--- src/rtl/pipeline_pkg.sv ---
// Shared definitions for the 5-stage MIPS pipeline: default widths, ALU op
// class encodings and the packed control bundle carried between stages.
package pipeline_pkg;

    localparam int DATA_W   = 32;
    localparam int REG_W    = 5;
    localparam int ALU_OP_W = 2;

    // ALU op class produced by the main decoder
    localparam logic [ALU_OP_W-1:0] ALU_OP_ADD_SUB_LW_SW = 2'b00;
    localparam logic [ALU_OP_W-1:0] ALU_OP_BEQ           = 2'b01;
    localparam logic [ALU_OP_W-1:0] ALU_OP_R_TYPE        = 2'b10;

    // Decoded control bits travelling with an instruction
    typedef struct packed {
        logic                reg_dst;
        logic                alu_src;
        logic [ALU_OP_W-1:0] alu_op;
        logic                mem_read;
        logic                mem_write;
        logic                reg_write;
        logic                mem_to_reg;
        logic                branch;
    } ctrl_t;

    // A bubble carries no side effects at all
    localparam ctrl_t CTRL_BUBBLE = '0;

    // Drop the control bits of an invalid instruction so it cannot write state
    function automatic ctrl_t mask_ctrl(input ctrl_t ctrl, input logic valid);
        return valid ? ctrl : CTRL_BUBBLE;
    endfunction

endpackage

--- src/rtl/load_use_detect.sv ---
// Load-use hazard comparator: flags when the load now in EX writes a
// register that the instruction in ID reads. Purely combinational so a
// forwarding unit can reuse it.
module load_use_detect #(
    parameter int REG_W = 5
) (
    input  logic             id_valid,
    input  logic [REG_W-1:0] id_rs,
    input  logic [REG_W-1:0] id_rt,
    input  logic             ex_valid,
    input  logic             ex_mem_read,
    input  logic [REG_W-1:0] ex_rt,
    output logic             load_use_stall
);

    logic [REG_W-1:0] src_reg [2];
    logic [1:0]       src_hit;

    assign src_reg[0] = id_rs;
    assign src_reg[1] = id_rt;

    // One comparator per ID source specifier
    generate
        for (genvar gi = 0; gi < 2; gi++) begin : g_src_cmp
            assign src_hit[gi] = (ex_rt == src_reg[gi]);
        end
    endgenerate

    // $zero is never a real destination, so it can never cause a stall
    assign load_use_stall = id_valid & ex_valid & ex_mem_read
                          & (ex_rt != '0) & (|src_hit);

endmodule

--- src/rtl/id_ex_pipe_reg.sv ---
// ID/EX pipeline register with load-use hazard detection, external hold
// and flush. Per edge: flush > hold > load-use bubble > normal capture.
// Optional macro ID_EX_PC_TRACE_EN adds an id_pc -> ex_pc trace path.
module id_ex_pipe_reg #(
    parameter int DATA_W   = pipeline_pkg::DATA_W,
    parameter int REG_W    = pipeline_pkg::REG_W,
    parameter int ALU_OP_W = pipeline_pkg::ALU_OP_W
) (
    input  logic                clk,
    input  logic                reset,
    input  logic                id_valid,
    input  logic [DATA_W-1:0]   id_read_data_1,
    input  logic [DATA_W-1:0]   id_read_data_2,
    input  logic [DATA_W-1:0]   id_sign_ext_imm,
    input  logic [REG_W-1:0]    id_rs,
    input  logic [REG_W-1:0]    id_rt,
    input  logic [REG_W-1:0]    id_rd,
    input  logic                id_reg_dst,
    input  logic                id_alu_src,
    input  logic                id_mem_read,
    input  logic                id_mem_write,
    input  logic                id_reg_write,
    input  logic                id_mem_to_reg,
    input  logic                id_branch,
    input  logic [ALU_OP_W-1:0] id_alu_op,
`ifdef ID_EX_PC_TRACE_EN
    input  logic [DATA_W-1:0]   id_pc,
    output logic [DATA_W-1:0]   ex_pc,
`endif
    input  logic                flush,
    input  logic                hold,
    output logic                ex_valid,
    output logic [DATA_W-1:0]   ex_read_data_1,
    output logic [DATA_W-1:0]   ex_read_data_2,
    output logic [DATA_W-1:0]   ex_sign_ext_imm,
    output logic [REG_W-1:0]    ex_rs,
    output logic [REG_W-1:0]    ex_rt,
    output logic [REG_W-1:0]    ex_rd,
    output logic                ex_reg_dst,
    output logic                ex_alu_src,
    output logic                ex_mem_read,
    output logic                ex_mem_write,
    output logic                ex_reg_write,
    output logic                ex_mem_to_reg,
    output logic                ex_branch,
    output logic [ALU_OP_W-1:0] ex_alu_op,
    output logic                load_use_stall
);

    import pipeline_pkg::*;

    logic              valid_reg;
    logic [DATA_W-1:0] read_data_1_reg;
    logic [DATA_W-1:0] read_data_2_reg;
    logic [DATA_W-1:0] sign_ext_imm_reg;
    logic [REG_W-1:0]  rs_reg;
    logic [REG_W-1:0]  rt_reg;
    logic [REG_W-1:0]  rd_reg;
    ctrl_t             ctrl_reg;
    ctrl_t             id_ctrl;
    logic              bubble;

    assign id_ctrl = '{
        reg_dst:    id_reg_dst,
        alu_src:    id_alu_src,
        alu_op:     id_alu_op,
        mem_read:   id_mem_read,
        mem_write:  id_mem_write,
        reg_write:  id_reg_write,
        mem_to_reg: id_mem_to_reg,
        branch:     id_branch
    };

    load_use_detect #(
        .REG_W (REG_W)
    ) u_load_use_detect (
        .id_valid       (id_valid),
        .id_rs          (id_rs),
        .id_rt          (id_rt),
        .ex_valid       (valid_reg),
        .ex_mem_read    (ctrl_reg.mem_read),
        .ex_rt          (rt_reg),
        .load_use_stall (load_use_stall)
    );

    // Flush always squashes; a load-use bubble only when the pipe is not frozen
    assign bubble = flush | (~hold & load_use_stall);

    // Stage register: clear on reset or bubble, keep on hold, otherwise capture
    always_ff @(posedge clk or posedge reset) begin
        if (reset) begin
            valid_reg        <= 1'b0;
            read_data_1_reg  <= '0;
            read_data_2_reg  <= '0;
            sign_ext_imm_reg <= '0;
            rs_reg           <= '0;
            rt_reg           <= '0;
            rd_reg           <= '0;
            ctrl_reg         <= CTRL_BUBBLE;
        end else if (bubble) begin
            valid_reg        <= 1'b0;
            read_data_1_reg  <= '0;
            read_data_2_reg  <= '0;
            sign_ext_imm_reg <= '0;
            rs_reg           <= '0;
            rt_reg           <= '0;
            rd_reg           <= '0;
            ctrl_reg         <= CTRL_BUBBLE;
        end else if (!hold) begin
            valid_reg        <= id_valid;
            read_data_1_reg  <= id_read_data_1;
            read_data_2_reg  <= id_read_data_2;
            sign_ext_imm_reg <= id_sign_ext_imm;
            rs_reg           <= id_rs;
            rt_reg           <= id_rt;
            rd_reg           <= id_rd;
            ctrl_reg         <= mask_ctrl(id_ctrl, id_valid);
        end
    end

`ifdef ID_EX_PC_TRACE_EN
    logic [DATA_W-1:0] pc_reg;

    // Trace PC follows exactly the same reset/bubble/hold rules as the stage
    always_ff @(posedge clk or posedge reset) begin
        if (reset) begin
            pc_reg <= '0;
        end else if (bubble) begin
            pc_reg <= '0;
        end else if (!hold) begin
            pc_reg <= id_pc;
        end
    end

    assign ex_pc = pc_reg;
`endif

    assign ex_valid        = valid_reg;
    assign ex_read_data_1  = read_data_1_reg;
    assign ex_read_data_2  = read_data_2_reg;
    assign ex_sign_ext_imm = sign_ext_imm_reg;
    assign ex_rs           = rs_reg;
    assign ex_rt           = rt_reg;
    assign ex_rd           = rd_reg;
    assign ex_reg_dst      = ctrl_reg.reg_dst;
    assign ex_alu_src      = ctrl_reg.alu_src;
    assign ex_alu_op       = ctrl_reg.alu_op;
    assign ex_mem_read     = ctrl_reg.mem_read;
    assign ex_mem_write    = ctrl_reg.mem_write;
    assign ex_reg_write    = ctrl_reg.reg_write;
    assign ex_mem_to_reg   = ctrl_reg.mem_to_reg;
    assign ex_branch       = ctrl_reg.branch;

endmodule

--- config.mk ---
export PLATFORM = asap7
export DESIGN_NAME = id_ex_pipe_reg
export DESIGN_NICKNAME = d
export VERILOG_FILES = /design/src/rtl/pipeline_pkg.sv /design/src/rtl/load_use_detect.sv /design/src/rtl/id_ex_pipe_reg.sv
export SDC_FILE = /design/constraint.sdc
export NUM_CORES = 1
export LEC_CHECK = 0
export BUFFER_PORTS_ARGS = -buffer_cell BUFx2_ASAP7_75t_R
export CAP_MARGIN = 20
export CORE_UTILIZATION = 55
export CORNER = BC
export CTS_CLUSTER_DIAMETER = 15
export DETAILED_ROUTE_END_ITERATION = 8
export PLACE_DENSITY = 0.86
export SLEW_MARGIN = 0
export SYNTH_ARGS = -nofsm -noshare
export SYNTH_HDL_FRONTEND = slang
export SYNTH_SLANG_ARGS = --single-unit
--- constraint.sdc ---
# times in ps, capacitances in fF
create_clock -name clk -period 605 [get_ports clk]
set_input_delay 30.25 -clock clk [delete_from_list [all_inputs] [get_ports clk]]
set_output_delay 30.25 -clock clk [all_outputs]
set_load 3 [all_outputs]
==> impl_metrics.env, run 1 <==
export IMPL_clk_latency_ps=60
export IMPL_synth_cell_types=22
export IMPL_firstDrtPassIters=4
export IMPL_worstPathCellList="XOR2x2 -> AND5x2 -> NOR2x2 -> BUFx3 -> AO21x2"
export IMPL_tns_ps=0
export IMPL_grt_ovfl_total=0
export IMPL_drive_gt1_share_pct=53.7
export IMPL_setup_viol=0
export IMPL_wirelength_mm=2.50
export IMPL_hold_depth=4
export IMPL_syn_area_per_cell_um2=0.140
export IMPL_yosysTopAreaCell="DFFASRHQNx1"
export IMPL_grt_pass1_vias=7941
export IMPL_ios=247
export IMPL_skew_ps=3.46
export IMPL_leakagePower_nw=67.2
export IMPL_path_max_fanout=62
export IMPL_die_width_um=15.2
export IMPL_yosys_warnings=1
export IMPL_cts_buffers=17
export IMPL_wl_per_cell_um=2.01
export IMPL_crit_path_start="ex_rt[0]"
export IMPL_syn_area_um2=96.0
export IMPL_cts_root_buf="BUFx4"
export IMPL_rr_worst_depth=5
export IMPL_nNetsFinal=1266
export IMPL_clkTransAtPathRegs_ps=10
export IMPL_grt_first_pass_wirelength_mm=3.91
export IMPL_cp_start_kind="flip-flop"
export IMPL_maxCapViolCount=0
export IMPL_grt_max_degree=83
export IMPL_place_hpwl_mm=1.59
export IMPL_min_delay_worst_endpoint="ex_read_data_2[17]"
export IMPL_r2r_end="ex_read_data_1[24]"
export IMPL_postSynthCellCount=685
export IMPL_synth_top_area_share_pct=47.8
export IMPL_ir_drop_mv=2.55
export IMPL_start_util_pct=56.2
export IMPL_hold_path_class="in -> reg"
export IMPL_cts_tree="done"
export IMPL_postRouteAntennaNets=0
export IMPL_finalWeightedCongestion=0.580
export IMPL_cp_required_ps=659
export IMPL_die_area_um2=231
export IMPL_post_route_period_util_pct=53.4
export IMPL_rsz0062_at_grt="false"
export IMPL_period_needed_ps=323
export IMPL_num_vias=8670
export IMPL_crit_slowest_cell="BUFx3"
export IMPL_htreeDepth=4
export IMPL_r2r_slack_ps=282
export IMPL_fmax_mhz=3090
export IMPL_outcome="finished, final reports clean"
export IMPL_endpoint_kind="flip-flop"
export IMPL_arrival_ps=377
export IMPL_r2r_start="ex_rt[0]"
export IMPL_die_h_um=15.2
export IMPL_grt_total_usage_pct=13.0
export IMPL_rows=48
export IMPL_portBuffers=246
export IMPL_syn_to_final_growth_pct=37.5
export IMPL_holdWs_ps=8.28
export IMPL_cts_num_sinks=121
export IMPL_clock_path_buffers=2
export IMPL_final_hold_violation_count=0
export IMPL_core_um2=171
export IMPL_drc_errors=0
export IMPL_yosysSeqAreaShare_pct=47.8
export IMPL_diodes=0
export IMPL_cellPowerDensity_nw_per_um2=6280
export IMPL_critPathKind="reg -> reg"
export IMPL_worst_pin_slew_ps=206
export IMPL_routed_via_density=6.96
export IMPL_hold_start="id_read_data_2[17]"
export IMPL_slew_violations=0
export IMPL_max_slew_margin_pct=35.5
export IMPL_slowest_delay_ps=65
export IMPL_ys_seq_elements=121
export IMPL_dr_first_iter_drc_count=358
export IMPL_synthTopCellsByArea="DFFASRHQNx1 (48%), AO32x1 (15%), AND2x2 (10%)"
==> kinds of logic after synthesis <==
logic type,share of synthesized area [%]
AOI/OAI and AO/OA,26.2
buffers and inverters,11.6
and+or+nand+nor,12.7
DFF,47.8
xor gates and xnor gates,1.67
other,0.0455
==> cells in the mapped netlist, drive strengths merged <==
| library cell | number |
|---|---|
| XOR2 | 10 |
| OR3 | 1 |
| NOR2 | 2 |
| AND2 | 114 |
| OR2 | 1 |
| AO32 | 121 |
| NOR3 | 1 |
| NAND2 | 1 |
| AO21 | 112 |
| OAI21 | 1 |
| AND5 | 3 |
| AND3 | 9 |
| TIEHI | 1 |
| BUF | 61 |
| INV | 126 |
| DFFASRHQN | 121 |
==> per-layer routing <==
metal  vias up  wire length, µm  track usage, %
M2        4487              737            28.6
M5           2              122            4.02
M1        3161                -               -
M4         142              410            5.53
M6           2                0               0
M7           -                0               0
M3         876             1230            26.0
==> through the flow <==
stage               worst slack [ps]  instance area [µm²]  power (mW)  util [%]  instances
floorplan                        350                  101       0.433         -        805
finish                           282                  132       0.830      77.3       1246
CTS                              316                  132       0.829      77.1       1243
global placement                 301                  117       0.490      68.4       1090
global route                     280                  132       0.853      77.3       1246
detailed placement               318                  118       0.492      69.2       1094
==> where the power goes <==
group / total (mW) / internal [mW] / switching (mW) / leakage, nW
registers: 0.269 / 0.258 / 0.0106 / 13.4
logic: 0.240 / 0.117 / 0.124 / 49.5
clock network: 0.321 / 0.205 / 0.116 / 4.28
==> worst max-delay path, delay by kind of cell, from the launching register on <==
family,cells,cell delay (ps)
AOI/OAI and AO/OA,1,38
buffers and inverters,1,65
xor gates and xnor gates,1,30
DFF,1,52
and+or+nand+nor,2,73
==> cell usage in the layout, fill, tap and decap left out, types with 2 or more instances in the layout <==
| cell | count |
|---|---|
| BUFx16f | 5 |
| AND5x2 | 2 |
| BUFx10 | 16 |
| INVx3 | 3 |
| TIEHIx1 | 121 |
| INVx1 | 124 |
| AND3x1 | 9 |
| AO21x1 | 33 |
| AO21x2 | 79 |
| NOR2x2 | 2 |
| XOR2x2 | 10 |
| BUFx12 | 2 |
| BUFx2 | 374 |
| AO32x1 | 121 |
| AND2x2 | 114 |
| BUFx3 | 4 |
| BUFx8 | 2 |
| DFFASRHQNx1 | 121 |
==> final cells by class <==
| type | instances | area [µm²] |
|---|---|---|
| Clock buffer | 26 | 4.55 |
| Sequential cell | 121 | 45.9 |
| Clock inverter | 2 | 0.146 |
| Multi-Input combinational cell | 376 | 39.0 |
| Tap cell | 96 | 2.80 |
| Inverter | 126 | 5.55 |
| Tie cell | 121 | 5.29 |
| Timing Repair Buffer | 378 | 28.9 |
| Fill cell | 774 | 38.7 |
==> how the worst max path moves through the flow <==
stage                         endpoint  slack, ps
global route        ex_read_data_1[24]        280
detailed placement            ex_rt[3]        318
global placement    ex_read_data_1[25]        301
floorplan                 ex_alu_op[0]        350
CTS                           ex_rs[2]        316
finish              ex_read_data_1[24]        282
==> timing repair <==
item / in CTS / in global routing
hold buffers: 121 / 2
resized for setup: 0 / 0
endpoints found under the setup margin: 0 / 0
endpoints found under the hold margin: 168 / 2
setup buffers: 0 / 0
Power figures use the tool's default switching activity.
==> run 2, diff against run 1 <==
CORE_UTILIZATION = 53   (was 55)
PLACE_DENSITY = 0.83   (was 0.86)
clock period = 300 ps   (was 605 ps; I/O delays follow)
==> run 2 against run 1 <==
Compared with the run above:
- flip-flop and latch count unchanged
- maximum frequency rose by 31%
- core utilization grew 2.7 points
- design area grew 7.4%
- worst setup slack got worse by 230 ps
- sequential share of layout area decreased by 2.4 points
- combinational power is 120% higher
- non-clock buffer count up 130
- hold slack lost 3.6 ps
- via count grew 9.6%
- sequential power increased by 100%
- critical path depth did not move
==> impl_metrics.env, run 2 (synthesized netlist as in run 1, its figures left out) <==
export IMPL_clkTransAtPathRegs_ps=11
export IMPL_ios=247
export IMPL_firstDrtPassIters=4
export IMPL_hold_path_class="in -> reg"
export IMPL_skew_ps=3.87
export IMPL_cp_required_ps=355
export IMPL_cts_hold_buf=227
export IMPL_cellPowerDensity_nw_per_um2=12600
export IMPL_dr_first_iter_drc_count=303
export IMPL_switching_share_pct=30.2
export IMPL_path_max_fanout=48
export IMPL_cts_tree="done"
export IMPL_tns_ps=0
export IMPL_worst_pin_slew_ps=144
export IMPL_post_route_period_util_pct=81.9
export IMPL_cts_resized=0
export IMPL_leakagePower_nw=72.7
export IMPL_cts_num_sinks=121
export IMPL_dp_cells=1101
export IMPL_cp_start_kind="flip-flop"
export IMPL_fmax_mhz=4070
export IMPL_cts_root_buf="BUFx4"
export IMPL_setup_viol=0
export IMPL_wl_per_cell_um=2.04
export IMPL_wirelength_mm=2.82
export IMPL_ir_drop_mv=5.70
export IMPL_die_width_um=15.5
export IMPL_intPower_mw=1.24
export IMPL_die_h_um=15.5
export IMPL_arrival_ps=301
export IMPL_cts_setup_buffers=0
export IMPL_grt_ovfl_total=0
export IMPL_num_vias=9501
export IMPL_grt_max_degree=71
export IMPL_critPathKind="reg -> reg"
export IMPL_clk_latency_ps=61
export IMPL_syn_to_final_growth_pct=47.6
export IMPL_r2r_start="ex_rt[3]"
export IMPL_maxCapViolCount=0
export IMPL_p_seq_share_pct=30.4
export IMPL_drive_gt1_share_pct=58.5
export IMPL_final_hold_violation_count=0
export IMPL_p_sw_mw=0.538
export IMPL_finalWeightedCongestion=0.580
export IMPL_final_cells=1382
export IMPL_portBuffers=246
export IMPL_slew_violations=0
export IMPL_die_area_um2=239
export IMPL_nNetsFinal=1396
export IMPL_crit_path_start="ex_rt[3]"
export IMPL_grt_pass1_vias=8842
export IMPL_htreeDepth=4
export IMPL_core_um2=177
export IMPL_layout_commonest_cell="BUFx2"
export IMPL_grt_first_pass_wirelength_mm=4.29
export IMPL_power_mw=1.78
export IMPL_grt_total_usage_pct=13.7
export IMPL_rows=49
export IMPL_clkPwrFrac_pct=40.0
export IMPL_max_slew_margin_pct=55.1
export IMPL_hold_start="id_read_data_2[26]"
export IMPL_postRouteAntennaNets=0
export IMPL_comb_power_share_pct=29.6
export IMPL_diodes=0
export IMPL_most_common_layout_cells="BUFx2 (499), INVx1 (124), AO32x1 (121), DFFASRHQNx1 (121), TIEHIx1 (121)"
export IMPL_drc_errors=0
export IMPL_outcome="finished, final reports clean"
export IMPL_rsz0062_at_grt="false"
export IMPL_routed_via_density=6.87
export IMPL_endpoint_kind="flip-flop"
export IMPL_place_hpwl_mm=1.64
export IMPL_clock_path_buffers=2
export IMPL_start_util_pct=54.2
export IMPL_period_needed_ps=246
export IMPL_cts_buffers=17
export IMPL_final_util_pct=80.0
[run 2: cell types whose count changed in the layout (fill, tap and decap cells not counted), sizes merged]
cell and change:
BUF +132, INV +2
[run 2: path summary, 6_finish.rpt]
path                       slack (ps)  cells past startpoint                  to
setup / recovery                   54                      5  ex_read_data_1[28]
hold / removal                      5                      5  ex_read_data_2[26]
setup reg to reg                   54                      5  ex_read_data_1[28]
hold reg to reg                    47                      2        ex_mem_write
max in group asynchronous         211                      8  ex_read_data_1[31]
min in group asynchronous           6                      6  ex_read_data_2[20]
[run 2: power by group through the flow]
| stage | registers (mW) | clock network (mW) | logic, mW |
|---|---|---|---|
| 5_1_grt | 0.545 | 0.732 | 0.545 |
| 4_1_cts | 0.542 | 0.714 | 0.510 |
| 6_report | 0.542 | 0.713 | 0.527 |
| 3_5_place_dp | 0.551 | 0 | 0.444 |
| 2_1_floorplan | 0.551 | 0 | 0.322 |
| 3_3_place_gp | 0.550 | 0 | 0.441 |
[run 2: cell type report]
cell class | instances | area, µm²
Clock buffer | 28 | 5.02
Tap cell | 98 | 2.86
Sequential cell | 121 | 45.9
Clock inverter | 4 | 0.321
Tie cell | 121 | 5.29
Fill cell | 755 | 35.4
Inverter | 126 | 5.55
Multi-Input combinational cell | 376 | 39.0
Timing Repair Buffer | 508 | 37.9
[run 2: worst max-delay path: stages (launching register included)]
cell         delay (ps)
DFFASRHQNx1          51
AND5x1               29
OR3x2                53
BUFx6f               31
AO32x1               37
AO21x2               19
[run 2: routing by layer]
metal	global-route usage (%)	vias up	wire length, µm
M1	-	3425	-
M2	28.7	4866	815
M3	28.9	1040	1440
M4	5.15	168	424
M5	4.37	2	138
M6	0	0	1
M7	0	-	0
[run 2: stage by stage]
step | hold slack (ps) | worst slack [ps] | cell area, µm²
floorplan | 29.6 | 60.6 | 101
global placement | 42.9 | 78.3 | 118
detailed placement | 43.2 | 73.1 | 118
CTS | -16.1 | 54.6 | 140
global route | 1.98 | 48.7 | 142
finish | 4.72 | 54.2 | 142
